## src/rtl/credit_pkg.sv

```systemverilog
// Shared types for the credit flow-control link: return FSM states and the
// width helper for occupancy/credit counters.
package credit_pkg;

    typedef enum logic [1:0] {
        IDLE,
        ACCUM,
        SEND
    } credit_state_t;

    // Bits needed to hold a count in 0..depth inclusive.
    function automatic int credit_w(input int depth);
        return $clog2(depth + 1);
    endfunction

endpackage

```

## src/rtl/credit_sink_if.sv

```systemverilog
// Receive-side link bundle: enqueue from the transmitter, dequeue to the
// consumer, credit return back to the transmitter, and the overflow flag.
interface credit_sink_if #(
    parameter int DATA_W   = 32,
    parameter int count_sz = 10
);
    logic                enq__ENA;
    logic [DATA_W-1:0]   enq_v;
    logic                enq__RDY;
    logic                deq__ENA;
    logic [DATA_W-1:0]   deq;
    logic                deq__RDY;
    logic                creditReturn__ENA;
    logic [count_sz-1:0] creditReturn_v;
    logic                creditReturn__RDY;
    logic                overflow;

    // master: transmitter/consumer environment; slave: the sink itself
    modport master (
        output enq__ENA, enq_v, deq__ENA, creditReturn__RDY,
        input  enq__RDY, deq, deq__RDY, creditReturn__ENA, creditReturn_v, overflow
    );
    modport slave (
        input  enq__ENA, enq_v, deq__ENA, creditReturn__RDY,
        output enq__RDY, deq, deq__RDY, creditReturn__ENA, creditReturn_v, overflow
    );
endinterface

```

## src/rtl/credit_sink_fifo.sv

```systemverilog
// Credit-protected receive FIFO: storage, pointers, occupancy and a sticky
// overflow detect for writes that arrive with no free slot.
module credit_sink_fifo
    import credit_pkg::*;
#(
    parameter int DEPTH  = 8,
    parameter int DATA_W = 32
) (
    input  logic              clk_i,
    input  logic              rst_i,
    input  logic              enq_i,
    input  logic [DATA_W-1:0] enq_data_i,
    input  logic              deq_i,
    output logic [DATA_W-1:0] deq_data_o,
    output logic              deq_rdy_o,
    output logic              deq_acc_o,
    output logic              overflow_o
);
    localparam int AW = $clog2(DEPTH);
    localparam int CW = credit_w(DEPTH);

    logic [DATA_W-1:0] mem_q [DEPTH];
    logic [AW-1:0]     rd_ptr_q, wr_ptr_q;
    logic [CW-1:0]     cnt_q;
    logic              ovf_q;
    logic              empty, full, deq_acc, enq_acc;

    assign empty   = (cnt_q == '0);
    assign full    = (cnt_q == CW'(DEPTH));
    assign deq_acc = deq_i && !empty;
    // A pop in the same cycle frees the slot, so a write into a full FIFO still lands.
    assign enq_acc = enq_i && (!full || deq_acc);

    always_ff @(posedge clk_i) begin
        if (enq_acc) mem_q[wr_ptr_q] <= enq_data_i;
    end

    always_ff @(posedge clk_i) begin
        if (rst_i) begin
            rd_ptr_q <= '0;
            wr_ptr_q <= '0;
            cnt_q    <= '0;
            ovf_q    <= 1'b0;
        end else begin
            if (enq_acc) wr_ptr_q <= wr_ptr_q + AW'(1);
            if (deq_acc) rd_ptr_q <= rd_ptr_q + AW'(1);
            case ({enq_acc, deq_acc})
                2'b10:   cnt_q <= cnt_q + CW'(1);
                2'b01:   cnt_q <= cnt_q - CW'(1);
                default: cnt_q <= cnt_q;
            endcase
            if (enq_i && !enq_acc) ovf_q <= 1'b1;
        end
    end

    assign deq_data_o = empty ? '0 : mem_q[rd_ptr_q];
    assign deq_rdy_o  = !empty;
    assign deq_acc_o  = deq_acc;
    assign overflow_o = ovf_q;

endmodule

```

## src/rtl/credit_sink.sv

```systemverilog
// Credit sink top: FIFO plus the credit-return FSM. Define CREDIT_SINK_TIMEOUT_EN
// to batch returns to BATCH and flush residue after TIMEOUT idle cycles.
module credit_sink
    import credit_pkg::*;
#(
    parameter int DEPTH    = 8,
    parameter int DATA_W   = 32,
    parameter int count_sz = 10,
    parameter int BATCH    = 4,
    parameter int TIMEOUT  = 16
) (
    input  logic          CLK,
    input  logic          RST,
    credit_sink_if.slave  link
);
    localparam bit CFG_OK = (credit_w(DEPTH) <= count_sz) && (DEPTH >= 2) &&
                            (BATCH >= 1) && (BATCH <= DEPTH) && (TIMEOUT >= 1);

    credit_state_t       state_q, state_d;
    logic [count_sz-1:0] pending_q, pending_d, snap_q, snap_d;
    logic                deq_acc, xfer, flush;

    credit_sink_fifo #(.DEPTH(DEPTH), .DATA_W(DATA_W)) u_fifo (
        .clk_i      (CLK),
        .rst_i      (RST),
        .enq_i      (link.enq__ENA),
        .enq_data_i (link.enq_v),
        .deq_i      (link.deq__ENA),
        .deq_data_o (link.deq),
        .deq_rdy_o  (link.deq__RDY),
        .deq_acc_o  (deq_acc),
        .overflow_o (link.overflow)
    );

    assign xfer      = (state_q == SEND) && link.creditReturn__RDY;
    // Frees during an open offer accumulate here; snap stays frozen until the handshake.
    assign pending_d = pending_q + count_sz'(deq_acc) - (xfer ? snap_q : '0);

`ifdef CREDIT_SINK_TIMEOUT_EN
    localparam int TW = $clog2(TIMEOUT + 1);
    logic [TW-1:0] timer_q, timer_d;

    assign flush   = (pending_d >= count_sz'(BATCH)) ||
                     ((state_q == ACCUM) && (timer_q == TW'(TIMEOUT - 1)));
    assign timer_d = ((state_q == ACCUM) && (state_d == ACCUM)) ? timer_q + TW'(1) : '0;

    always_ff @(posedge CLK) begin
        if (RST) timer_q <= '0;
        else     timer_q <= timer_d;
    end
`else
    assign flush = (pending_d != '0);
`endif

    always_comb begin
        state_d = state_q;
        snap_d  = snap_q;
        unique case (state_q)
            IDLE: begin
                if (flush) begin
                    state_d = SEND;
                    snap_d  = pending_d;
                end else if (pending_d != '0) begin
                    state_d = ACCUM;
                end
            end
            ACCUM: begin
                if (flush) begin
                    state_d = SEND;
                    snap_d  = pending_d;
                end
            end
            SEND: begin
                if (xfer) state_d = (pending_d == '0) ? IDLE : ACCUM;
            end
            default: state_d = IDLE;
        endcase
    end

    always_ff @(posedge CLK) begin
        if (RST) begin
            state_q   <= IDLE;
            pending_q <= '0;
            snap_q    <= '0;
        end else begin
            state_q   <= state_d;
            pending_q <= pending_d;
            snap_q    <= snap_d;
        end
    end

    assign link.enq__RDY          = 1'b1;
    assign link.creditReturn__ENA = (state_q == SEND);
    assign link.creditReturn_v    = (state_q == SEND) ? snap_q : '0;

    a_cfg_ok: assert property (@(posedge CLK) CFG_OK);

endmodule

```

## src/flat_wrapper.sv

```systemverilog
// flat-port wrapper written by rule: the top's interface ports become plain ports
module credit_sink_flat import credit_pkg::*;
#(
    parameter int DEPTH    = 8,
    parameter int DATA_W   = 32,
    parameter int count_sz = 10,
    parameter int BATCH    = 4,
    parameter int TIMEOUT  = 16
)
  (CLK, RST, link_enq__ENA, link_enq_v, link_deq__ENA, link_creditReturn__RDY, link_enq__RDY, link_deq, link_deq__RDY, link_creditReturn__ENA, link_creditReturn_v, link_overflow);
  credit_sink_if #(.DATA_W(DATA_W), .count_sz(count_sz)) link_i ();
  input  logic CLK;
  input  logic RST;
  input wire logic [$bits(link_i.enq__ENA)-1:0] link_enq__ENA;
  input wire logic [$bits(link_i.enq_v)-1:0] link_enq_v;
  input wire logic [$bits(link_i.deq__ENA)-1:0] link_deq__ENA;
  input wire logic [$bits(link_i.creditReturn__RDY)-1:0] link_creditReturn__RDY;
  output wire logic [$bits(link_i.enq__RDY)-1:0] link_enq__RDY;
  output wire logic [$bits(link_i.deq)-1:0] link_deq;
  output wire logic [$bits(link_i.deq__RDY)-1:0] link_deq__RDY;
  output wire logic [$bits(link_i.creditReturn__ENA)-1:0] link_creditReturn__ENA;
  output wire logic [$bits(link_i.creditReturn_v)-1:0] link_creditReturn_v;
  output wire logic [$bits(link_i.overflow)-1:0] link_overflow;
  assign link_i.enq__ENA = link_enq__ENA;
  assign link_i.enq_v = link_enq_v;
  assign link_i.deq__ENA = link_deq__ENA;
  assign link_i.creditReturn__RDY = link_creditReturn__RDY;
  assign link_enq__RDY = link_i.enq__RDY;
  assign link_deq = link_i.deq;
  assign link_deq__RDY = link_i.deq__RDY;
  assign link_creditReturn__ENA = link_i.creditReturn__ENA;
  assign link_creditReturn_v = link_i.creditReturn_v;
  assign link_overflow = link_i.overflow;
  credit_sink #(.DEPTH(DEPTH), .DATA_W(DATA_W), .count_sz(count_sz), .BATCH(BATCH), .TIMEOUT(TIMEOUT)) u_core (.CLK(CLK), .RST(RST), .link(link_i));
endmodule
```

## config.mk

```make
export PLATFORM = ihp-sg13g2
export DESIGN_NAME = credit_sink_flat
export DESIGN_NICKNAME = d
export VERILOG_FILES = /design/src/rtl/credit_pkg.sv /design/src/rtl/credit_sink_if.sv /design/src/rtl/credit_sink_fifo.sv /design/src/rtl/credit_sink.sv /design/src/flat_wrapper.sv
export SDC_FILE = /design/constraint.sdc
export NUM_CORES = 1
export LEC_CHECK = 0
export ABC_AREA = 1
export BUFFER_PORTS_ARGS = -buffer_cell sg13g2_buf_2
export CORE_ASPECT_RATIO = 1.1
export CORE_UTILIZATION = 26
export DETAILED_ROUTE_END_ITERATION = 12
export PLACE_DENSITY = 0.52
export REMOVE_ABC_BUFFERS = 1
export SYNTH_ARGS = -nofsm -noshare
export SYNTH_HDL_FRONTEND = slang
export SYNTH_SLANG_ARGS = --single-unit
```

## constraint.sdc

```tcl
create_clock -name CLK -period 2 [get_ports CLK]
set_input_delay 0.4 -clock CLK [delete_from_list [all_inputs] [get_ports CLK]]
set_output_delay 0.4 -clock CLK [all_outputs]
set_load 0.02 [all_outputs]
```

==> results of run 1 <==
[cell type report]
cell class | instances | area (µm²) | area share, %
multi-input combinational | 1072 | 9790 | 30.2
timing repair buffer | 358 | 3260 | 10.1
inverter | 120 | 680 | 2.10
clock inverter | 1 | 10.9 | 0.0336
sequential | 292 | 14300 | 44.2
clock buffer | 49 | 2220 | 6.86
tie | 293 | 2130 | 6.56
[path summary, 6_finish.rpt]
path              slack (ps)                  startpoint                    endpoint
setup reg to reg         -50           u_core.state_q[0]            u_core.snap_q[9]
hold / removal           280  u_core.u_fifo.mem_q[5][14]  u_core.u_fifo.mem_q[5][14]
hold reg to reg          280  u_core.u_fifo.mem_q[5][14]  u_core.u_fifo.mem_q[5][14]
setup / recovery         -50           u_core.state_q[0]            u_core.snap_q[9]
[routing by layer]
layer | up-vias | routed length [µm] | global-route usage, %
Metal1 | 6417 | - | -
Metal2 | 5252 | 27700 | 13.3
Metal3 | 144 | 23500 | 9.34
Metal4 | 0 | 845 | 0.0802
Metal5 | - | 0 | 0
[flip-flops by register name, indices dropped and copies added (netlist names), named ones only]
signal                    cells
u_core.u_fifo.overflow_o      1
u_core.state_q                2
u_core.u_fifo.cnt_q           4
u_core.u_fifo.mem_q         256
u_core.u_fifo.rd_ptr_q        3
u_core.pending_q             10
u_core.u_fifo.wr_ptr_q        3
u_core.snap_q                10
[worst min-delay path: cells and delay by family, from the launching register on]
kind / cells / cell delay (ps)
and+or+nand+nor: 1 / 40
DFF: 1 / 170
AOI/OAI and AO/OA: 1 / 40
[cells in the final DEF (no fill, tap or decap), types with 21 or more instances in the layout]
cell and instances:
o21ai_1 356, tiehi 293, dfrbpq_1 290, nand2_1 248, buf_1 197, a21oi_1 131
buf_2 125, inv_1 113, nor2_1 88, buf_16 50, nand2b_1 45, nand2_2 34
mux2_1 32, a22oi_1 32, nor2_2 23, nand3_1 21
[cell usage after synthesis (2+ instances only)]
library cell,count
mux2_1,32
xor2_1,12
dfrbpq_1,292
nor3_1,8
a21oi_1,137
nor2_2,21
nand2b_1,45
nand3_1,21
nor2b_2,2
buf_2,2
xnor2_1,16
o21ai_1,356
inv_1,118
nand2_2,26
nor2b_1,11
nand2_1,256
buf_1,109
nor2_1,90
nand4_1,4
a22oi_1,32
buf_4,2
[kinds of logic after synthesis]
family	count (synthesis)	share of synthesized area, %
AOI/OAI and AO/OA	526	18.9
and+or+nand+nor	486	15.2
DFF	292	56.0
buffers and inverters	234	6.00
muxes	32	2.27
xor gates and xnor gates	28	1.59
other	1	0.0284
[power groups by stage]
stage	Clock [µW]	Combinational, µW	Sequential [µW]
after floorplan	0	2540	9890
after global placement	0	3820	10000
after detailed placement	0	3880	10000
after CTS	5480	4040	9970
after global routing	5700	4560	10100
final	5380	4010	9960
[metrics by stage]
step / cells / setup TNS, ps / power [µW] / cell area (µm²) / utilization [%]
floorplan: 1777 / -114180 / 12400 / 26800 / -
global placement: 2114 / -2310 / 13800 / 29800 / 30.7
detailed placement: 2114 / -3330 / 13900 / 29800 / 30.7
CTS: 2188 / -24.5 / 19500 / 32300 / 33.3
global route: 2185 / -2280 / 20300 / 32400 / 33.4
finish: 2185 / -309 / 19400 / 32400 / 33.4
[timing repair]
item,CTS,global route
endpoints found under the setup margin,27,44
gates resized for setup,23,37
pin swaps,24,11
setup buffers,25,4
==> results.md, run 1 <==
- Drt wl/cell: 23.8 µm
- H-tree depth: 3
- Mapped Cells: approximately 1600
- Worst path slowest cell: dfrbpq_2
- Int Pwr: ~15000 µW
- Worst-Margin Slew: approximately 290 ps
- Crit path DAT: roughly 2200 ps
- CP Launch Type: flip-flop
- Max Clk Rate: 489 MHz
- Vias per std cell: between 5 and 6
- Synth unique cells: 28
- Warning count from the yosys run: 1
- Cell count along the critical path: 24
- Worst EP required: between 2000 and 2500 ps
- Share of layout cells above drive strength 1: 13.2%
- Clk_skew: approximately 5.6 ps
- Hold depth: 2
- Failing checks: setup timing
- RePlAce Congestion: roughly 0.47
- Final Hold Vio Count: 0
- Switching Fraction: around a quarter
- Max-fanout violation count: 0
- Synth top area cells: dfrbpq_1, o21ai_1, nand2_1
- CP endpoint kind: flip-flop
- DRC: 0
- Type of the most critical hold path: flip-flop to flip-flop
- DR pass1 iterations: 4
- Core ar.: a little under 0.1 mm²
- Ys flop type: dfrbpq_1
- Cts bufs inserted: 46
- Cell mode on critical path: nand2_2
- Slew Viols, Final: 0
- # hold bufs at CTS: 0
- RSZ-0062 raised after global routing: yes
- I/O pins: between 80 and 90
- Largest incremental delay on the critical path: about 190 ps
- Reg2Reg Depth: 24
- Logic pwr share: between 20% and 30%
- Crit-path max FO: 4
- FP Rows: 86
- Total track usage: between 5 and 6%
- Setup violations, final: 10
- FF+latch count, synth: 292
- Hold slack final: approximately 280 ps
- Ant diodes: 0
- First-pass GRT wire length: 81400 µm
- Switching Power: 4550 µW
- Slew HR: 88.4%
- P_leak: between 4 and 5 µW
- Cell Pwr Density: ~600 mW/mm²
- Crit path kind: flip-flop to flip-flop
- Initial Util: about a quarter
- Largest net degree at the start of global routing: 9
- Bufs on Longest Clock Path: 3
- Final Critical Period: a little over 2000 ps
- Sink Count: roughly 300
- Nets: 2220
- Die Y-Extent: 364 µm
- 1st-iter DRT viols: 444
- Routed WL: between 50000 and 60000 µm
- Post-synth top area cell: dfrbpq_1
- Status: finished, violations left
- Die width: approximately 330 µm
- Bufs and invs on worst path: 2
- Clock latency on the worst-skew pair: roughly 280 ps
- Fill cell count: ~6400
- Full die area: about 0.12 mm²
- # Max-Cap Violations: 0
- Number of vias in the routed layout: 11800
- Final worst slack: -46.5 ps
- Clock root buffer: buf_16
- Remaining Overflow, GRT: 0
- Post-synth top area share: between 50% and 60%
- CTS tree: built
- Crit-path cells: inv_2 > nand2_2 > nor2b_2 > nand3_1 > nor2_2 > o21ai_1 > nand2_2 > nand2_2 > nand2_2 > nand2_2 > nand2_2 > nand2_2 > nand2_2 > nand2_2 > nand2_2 > nand2_2 > xnor2_1 > nand3_1 > nor2_2 > nand2_2 > nand2_2 > buf_2 > nand2_2 > a21oi_2
- Antenna Nets Post-Route: 0
- Worst slack, placed: -283 ps
- Port buffer count: between 80 and 90
- Clock power frac: between 20% and 30%
- Post-DP HPWL: 39300 µm
- Vias in the first global route: approximately 12000
- Final Cycle Share: 102%
- Cell Area, Synth: about 0.026 mm²
- Initial antenna violation count: 0
- Register area share after synthesis: approximately 56%
- # Taps: 0
- Cell family with most CP delay: simple AND/OR/NAND/NOR gates
- Area growth, synth to finish: 26.8%
- Worst-path clk slew: around 30 ps
- VDD IR max: roughly 12 mV
- Reg power frac: between 50 and 60%
- Mean Syn Cell Area: roughly 16 µm²
No activity file was read; power rests on OpenSTA's default activity.
==> run 2: changes to the inputs <==
--- a/config.mk
+++ b/config.mk
@@ -12,6 +12,7 @@
 export DETAILED_ROUTE_END_ITERATION = 12
 export PLACE_DENSITY = 0.52
 export REMOVE_ABC_BUFFERS = 1
+export SKIP_CTS_REPAIR_TIMING = 1
 export SYNTH_ARGS = -nofsm -noshare
 export SYNTH_HDL_FRONTEND = slang
 export SYNTH_SLANG_ARGS = --single-unit
==> run 2 against run 1 <==
  * Critical endpoint unchanged
  * Highest routed layer unchanged
  * Utilization down 0.14 points
  * Total power down 0.35%
  * The flow still finishes with violations (setup timing)
  * Global-route usage down 0.050 points
==> results.md, run 2 (same netlist as run 1, synthesis figures left out) <==
- Slew HR: 89.3% (+0.83 points)
- FP Rows: 86 (unchanged)
- P_leak: 4.20 µW (+0.12%)
- # Taps: 0 (unchanged)
- Initial Util: 26.3% (unchanged)
- Worst path slowest cell: dfrbpq_2
- CP Launch Type: flip-flop
- Final Critical Period: 2060 ps (+18.1 ps)
- Remaining Overflow, GRT: 0 (unchanged)
- First-pass GRT wire length: 80600 µm (-0.95%)
- Clk_skew: 5.55 ps (-0.0893 ps)
- Cell count along the critical path: 26 (+8.3%)
- Bufs on Longest Clock Path: 3 (unchanged)
- Wire length on Metal2: 27600 µm (-0.56%)
- Die Y-Extent: 364 µm (unchanged)
- Worst slack, placed: -283 ps (unchanged)
- Type of the most critical hold path: flip-flop to flip-flop
- Int Pwr: 14800 µW (-0.22%)
- Failing checks: setup timing
- Logic pwr share: 20.4% (-0.3 points)
- Reg2Reg Depth: 26 (+8.3%)
- Most frequent cells in the layout: o21ai_1, tiehi, dfrbpq_1
- Port buffer count: 81 (unchanged)
- Regs by FF count: u_core.u_fifo.mem_q x256, u_core.pending_q x10, u_core.snap_q x10
- Clock root buffer: buf_16
- Die width: 334 µm (unchanged)
- Nets: 2207 (-0.59%)
- Crit path kind: flip-flop to flip-flop
- CP endpoint kind: flip-flop
- DR pass1 iterations: 4 (unchanged)
- Share of layout cells above drive strength 1: 12.9% (-0.34 points)
- Switching Fraction: 23.4% (-0.097 points)
- Reg-to-reg endpoint: u_core.snap_q[9]
- Max FFs per register: 256 (unchanged)
- Vias in the first global route: 12300 (-0.90%)
- Final worst slack: -64.6 ps (-18.1 ps)
- Area growth, synth to finish: 26.3%
- Setup violations, final: 11 (+1)
- Cts bufs inserted: 46 (unchanged)
- Antenna Nets Post-Route: 0 (unchanged)
- DRC: 0 (unchanged)
- Sink Count: 292 (unchanged)
- Bufs and invs on worst path: 2 (unchanged)
- Ant diodes: 0 (unchanged)
- Clock latency on the worst-skew pair: 280 ps (about the same)
- Vias per std cell: 5.39 (-0.25%)
- Initial antenna violation count: 0 (unchanged)
- Worst-path clk slew: 30 ps (about the same)
- Reg power frac: 51.6% (about the same)
- Number of vias in the routed layout: 11700 (-0.85%)
- Final Cycle Share: 103% (+0.91 points)
- Hold slack final: 283 ps (+0.121 ps)
- CP endpoint: u_core.snap_q[9]
- I/O pins: 83 (unchanged)
- Clock power frac: 27.9% (about the same)
- Core ar.: 0.0971 mm² (unchanged)
- Total power: 19300 µW (-0.35%)
- Crit path DAT: 2210 ps (about the same)
- Full die area: 0.121 mm² (unchanged)
- Max-fanout violation count: 0 (unchanged)
- Routed length on Metal3: 23500 µm (about the same)
- Post-DP HPWL: 39300 µm (unchanged)
- RR Startpoint: u_core.state_q[0]
- Status: finished, violations left
- Largest incremental delay on the critical path: 190 ps (about the same)
- R2r setup slk: -60 ps (-20 ps)
- Slew Viols, Final: 0 (unchanged)
- Largest net degree at the start of global routing: 9 (unchanged)
- # Max-Cap Violations: 0 (unchanged)
- Final design utilization: 33.2% (-0.14 points)
- RSZ-0062 raised after global routing: yes
- Worst-Margin Slew: 270 ps (-20.9 ps)
- Switching Power: 4520 µW (-0.76%)
- CTS tree: built
- Cell mode on critical path: nand2_2
- VDD IR max: 12.1 mV (about the same)
- Metal4 WL: 643 µm (-24%)
- Commonest non-fill, non-tap cell in the layout: o21ai_1
- H-tree depth: 3 (unchanged)
- Total track usage: 5.55% (-0.050 points)
- Cell family with most CP delay: simple AND/OR/NAND/NOR gates
- RePlAce Congestion: 0.466 (unchanged)
- Worst Setup SP: u_core.state_q[0]
- Routed WL: 51700 µm (-0.66%)
- Max Clk Rate: 484 MHz (-0.88%)
- Crit-path max FO: 4 (unchanged)
- Drt wl/cell: 23.8 µm (about the same)
- Cell Pwr Density: 598 mW/mm² (about the same)
- Top reg by flops: u_core.u_fifo.mem_q
- Final Hold Vio Count: 0 (unchanged)
- Worst EP required: 2150 ps (about the same)
- 1st-iter DRT viols: 441 (-0.68%)
==> run 2: changes by cell type in the layout (fill, tap and decap cells not counted), moves of 2 or more <==
cell / delta
buf_2: -3
buf_1: -7
a21oi_1: +2
a21oi_2: -2
buf_4: -3
==> run 2: through the flow <==
step                      instance area (µm²)  instances  setup TNS [ps]
after floorplan                         26800       1777         -114180
after global placement                  29800       2114           -2310
after detailed placement                29800       2114           -3330
after CTS                               32000       2164           -1860
after global routing                    32300       2172           -2950
final                                   32300       2172            -535
==> run 2: power groups by stage <==
stage | combinational (µW) | sequential, µW | clock, µW
global route | 4500 | 10100 | 5700
CTS | 3910 | 9970 | 5480
floorplan | 2540 | 9890 | 0
global placement | 3820 | 10000 | 0
finish | 3940 | 9960 | 5380
detailed placement | 3880 | 10000 | 0
==> run 2: area by class of cell <==
class | instances | area [µm²]
fillers | 6419 | 64800
repair buffers | 345 | 3140
flip-flops and latches | 292 | 14300
clock buffers | 49 | 2220
clock inverters | 1 | 10.9
tie cells | 293 | 2130
inverters | 120 | 680
multi-input cells | 1072 | 9780
==> run 2: worst min-delay path by stage <==
stage	from	endpoint	slack [ps]	cells after the start
CTS	u_core.u_fifo.rd_ptr_q[2]	u_core.u_fifo.rd_ptr_q[2]	290	1
global route	u_core.u_fifo.mem_q[5][16]	u_core.u_fifo.mem_q[5][16]	290	2
finish	u_core.u_fifo.mem_q[5][14]	u_core.u_fifo.mem_q[5][14]	280	2
detailed placement	u_core.u_fifo.rd_ptr_q[2]	flip-flop	280	1
floorplan	u_core.u_fifo.rd_ptr_q[2]	flip-flop	260	1
global placement	u_core.u_fifo.mem_q[5][2]	u_core.u_fifo.mem_q[5][2]	270	2
==> run 2: layer usage <==
metal / vias up / track usage (%) / share of wire, %
Metal3: 120 / 9.32 / 45
Metal5: - / 0 / 0
Metal4: 0 / 0.0384 / 1.2
Metal1: 6388 / - / -
Metal2: 5205 / 13.2 / 53
==> run 2: worst min-delay path, stage by stage, from the launching register on <==
cell and delay [ps]:
dfrbpq_1 170, nand2_1 40, o21ai_1 40
==> run 3: changes to the inputs <==
==> constraint.sdc (replaced) <==
create_clock -name CLK -period 2 [get_ports CLK]
set_input_delay 0.5 -clock CLK [delete_from_list [all_inputs] [get_ports CLK]]
set_output_delay 0.5 -clock CLK [all_outputs]
set_load 0.02 [all_outputs]
==> run 3 against run 2 <==
  * The run still ends with setup timing unresolved
  * Clock skew grew 0.75 ps
  * First-iteration DRC count shrank 17%
  * Wire length down 2.2%
  * Non-clock buffer count did not move
  * Utilization grew 0.65 points
  * Total power rose by 0.64%
  * Sequential share of layout area down 0.85 points
  * Largest power group unchanged
==> results.md, run 3 (same netlist as run 1, synthesis figures left out) <==
- Metal2 usage: 12.9% (-0.28 points)
- Area growth, synth to finish: 28.7%
- Drt wl/cell: 23.3 µm (-2.2%)
- Full die area: 0.121 mm² (unchanged)
- Cell Pwr Density: 590 mW/mm² (-1.3%)
- Sink Count: 292 (unchanged)
- RePlAce Congestion: 0.467 (+0.26%)
- Routed WL: 50600 µm (-2.2%)
- Wire length on Metal2: 27300 µm (-1.1%)
- Die width: 334 µm (unchanged)
- Number of vias in the routed layout: 11700 (-0.32%)
- Hold slack final: 284 ps (+1.14 ps)
- Antenna Nets Post-Route: 0 (unchanged)
- Final Critical Period: 2090 ps (+20.8 ps)
- # Max-Cap Violations: 0 (unchanged)
- P_leak: 4.18 µW (-0.37%)
- CTS tree: built
- # Taps: 0 (unchanged)
- Remaining Overflow, GRT: 0 (unchanged)
- Setup violations, final: 12 (+1)
- Cts bufs inserted: 46 (unchanged)
- Nets: 2207 (unchanged)
- Worst-Margin Slew: 224 ps (-45.2 ps)
- Bufs and invs on worst path: 3 (+1)
- Fill cell count: 6363 (-0.87%)
- Worst Setup SP: u_core.state_q[0]
- CP endpoint kind: flip-flop
- VDD IR max: 8.80 mV (-27%)
- GR Util Metal4: 0% (-0.038 points)
- Total track usage: 5.44% (-0.11 points)
- RSZ-0062 raised after global routing: yes
- Vias in the first global route: 12300 (+0.38%)
- Initial Util: 26.3% (unchanged)
- Global Route Metal3 Usage: 9.18% (-0.14 points)
- H-tree depth: 3 (unchanged)
- Cell mode on critical path: nand2_2
- Final Cycle Share: 104% (+1.0 points)
- Crit path kind: flip-flop to flip-flop
- Final Instance Count excl. Fillers: 2172 (unchanged)
- Worst path slowest cell: dfrbpq_1
- Post-DP HPWL: 38400 µm (-2.3%)
- Routed length on Metal3: 22900 µm (-2.6%)
- Multi-input gate area: 0.00986 mm² (+0.85%)
- Port buffer count: 81 (unchanged)
- FP Rows: 86 (unchanged)
- Max-fanout violation count: 0 (unchanged)
- Clock latency on the worst-skew pair: 270 ps (about the same)
- Busiest grt layer: Metal2
- RR Startpoint: u_core.state_q[0]
- FF+latch area: 0.0143 mm² (about the same)
- Crit path DAT: 2240 ps (+30 ps)
- DR pass1 iterations: 4 (unchanged)
- Ant diodes: 0 (unchanged)
- Most frequent cells in the layout: o21ai_1, tiehi, dfrbpq_1
- Metal4 WL: 444 µm (-31%)
- Clk_skew: 6.30 ps (+0.749 ps)
- Failing checks: setup timing
- Inst Count DP: 2113 (-0.047%)
- Regs by FF count: u_core.u_fifo.mem_q x256, u_core.pending_q x10, u_core.snap_q x10
- Type of the most critical hold path: flip-flop to flip-flop
- Commonest non-fill, non-tap cell in the layout: o21ai_1
- Vias per std cell: 5.38 (-0.32%)
- Initial antenna violation count: 0 (unchanged)
- Slew HR: 91.1% (+1.8 points)
- Status: finished, violations left
- Clock root buffer: buf_16
- Core ar.: 0.0971 mm² (unchanged)
- Crit-path max FO: 6 (+2)
- Max FFs per register: 256 (unchanged)
- Die Y-Extent: 364 µm (unchanged)
- Max Clk Rate: 480 MHz (-1.0%)
- CP Launch Type: flip-flop
- Bufs on Longest Clock Path: 3 (unchanged)
- Final Hold Vio Count: 0 (unchanged)
- Largest net degree at the start of global routing: 9 (unchanged)
- Cell family with most CP delay: simple AND/OR/NAND/NOR gates
- I/O pins: 83 (unchanged)
- DRC: 0 (unchanged)
- Worst EP required: 2160 ps (about the same)
- First-pass GRT wire length: 79200 µm (-1.8%)
- Final worst slack: -85.5 ps (-20.8 ps)
- Largest incremental delay on the critical path: 190 ps (about the same)
- Share of layout cells above drive strength 1: 15.2% (+2.3 points)
- Worst-path clk slew: 30 ps (about the same)
- 1st-iter DRT viols: 364 (-17%)
- Slew Viols, Final: 0 (unchanged)
- Hold Crit Start: u_core.u_fifo.mem_q[5][1]
- Top reg by flops: u_core.u_fifo.mem_q
==> run 3: cell count changes in the layout (fill, tap and decap cells not counted), moves of 2 or more <==
cell	before	now
buf_1	190	154
buf_8	16	34
inv_2	5	3
buf_2	122	119
buf_4	16	34
buf_16	50	53
a21oi_1	133	117
a21oi_2	4	20
==> run 3: worst paths after layout <==
| path | cells after the start | slack, ps | endpoint |
|---|---|---|---|
| worst max-delay path | 27 | -90 | u_core.snap_q[0] |
| worst min register to register | 2 | 280 | u_core.u_fifo.mem_q[5][1] |
| worst min-delay path | 2 | 280 | u_core.u_fifo.mem_q[5][1] |
| worst max register to register | 27 | -90 | u_core.snap_q[0] |
==> run 3: layout make-up <==
cell class | instances | area share (%)
Sequential cell | 292 | 43.5
Multi-Input combinational cell | 1072 | 30.0
Timing Repair Buffer | 345 | 11.2
Clock buffer | 49 | 6.76
Tie cell | 293 | 6.46
Inverter | 120 | 2.11
Clock inverter | 1 | 0.0331
==> run 3: power breakdown <==
group | total, µW | switching, µW | internal (µW)
registers | 9960 | 417 | 9550
clock network | 5380 | 1810 | 3570
logic | 4060 | 2320 | 1740
total | 19400 | 4550 | 14900
==> run 3: worst register-to-register path: stages (launching register included) <==
cell	delay, ps
dfrbpq_1	190
inv_1	50
nand2_2	100
nor2b_1	110
nand3_1	150
nor2_2	100
o21ai_1	110
nand2_2	40
nand2_2	60
nand2_2	40
nand2_2	60
nand2_2	40
nand2_2	50
nand2_2	30
nand2_2	50
nand2_2	40
nand2_2	50
nand2_1	50
nand2_2	60
nand2_2	50
nand3_1	120
nand2_2	60
nand2_2	70
nand2_2	80
inv_8	40
buf_16	70
nor2_2	60
nor2_2	40
==> run 3: through the flow <==
| step | cell area [µm²] | TNS (ps) | utilization, % | total power, µW | worst slack, ps |
|---|---|---|---|---|---|
| 2_1_floorplan | 26800 | -138060 | - | 12400 | -2090 |
| 3_3_place_gp | 29900 | -3550 | 30.8 | 13800 | -295 |
| 3_5_place_dp | 29900 | -4610 | 30.8 | 13900 | -384 |
| 4_1_cts | 32200 | -4200 | 33.1 | 19300 | -195 |
| 5_1_grt | 32900 | -3600 | 33.9 | 20400 | -295 |
| 6_report | 32900 | -824 | 33.9 | 19400 | -85.5 |
==> run 3: routing by layer <==
layer / up-vias / part of all wire [%]
Metal1: 6386 / -
Metal2: 5211 / 54
Metal3: 79 / 45
Metal4: 0 / 0.88
Metal5: - / 0
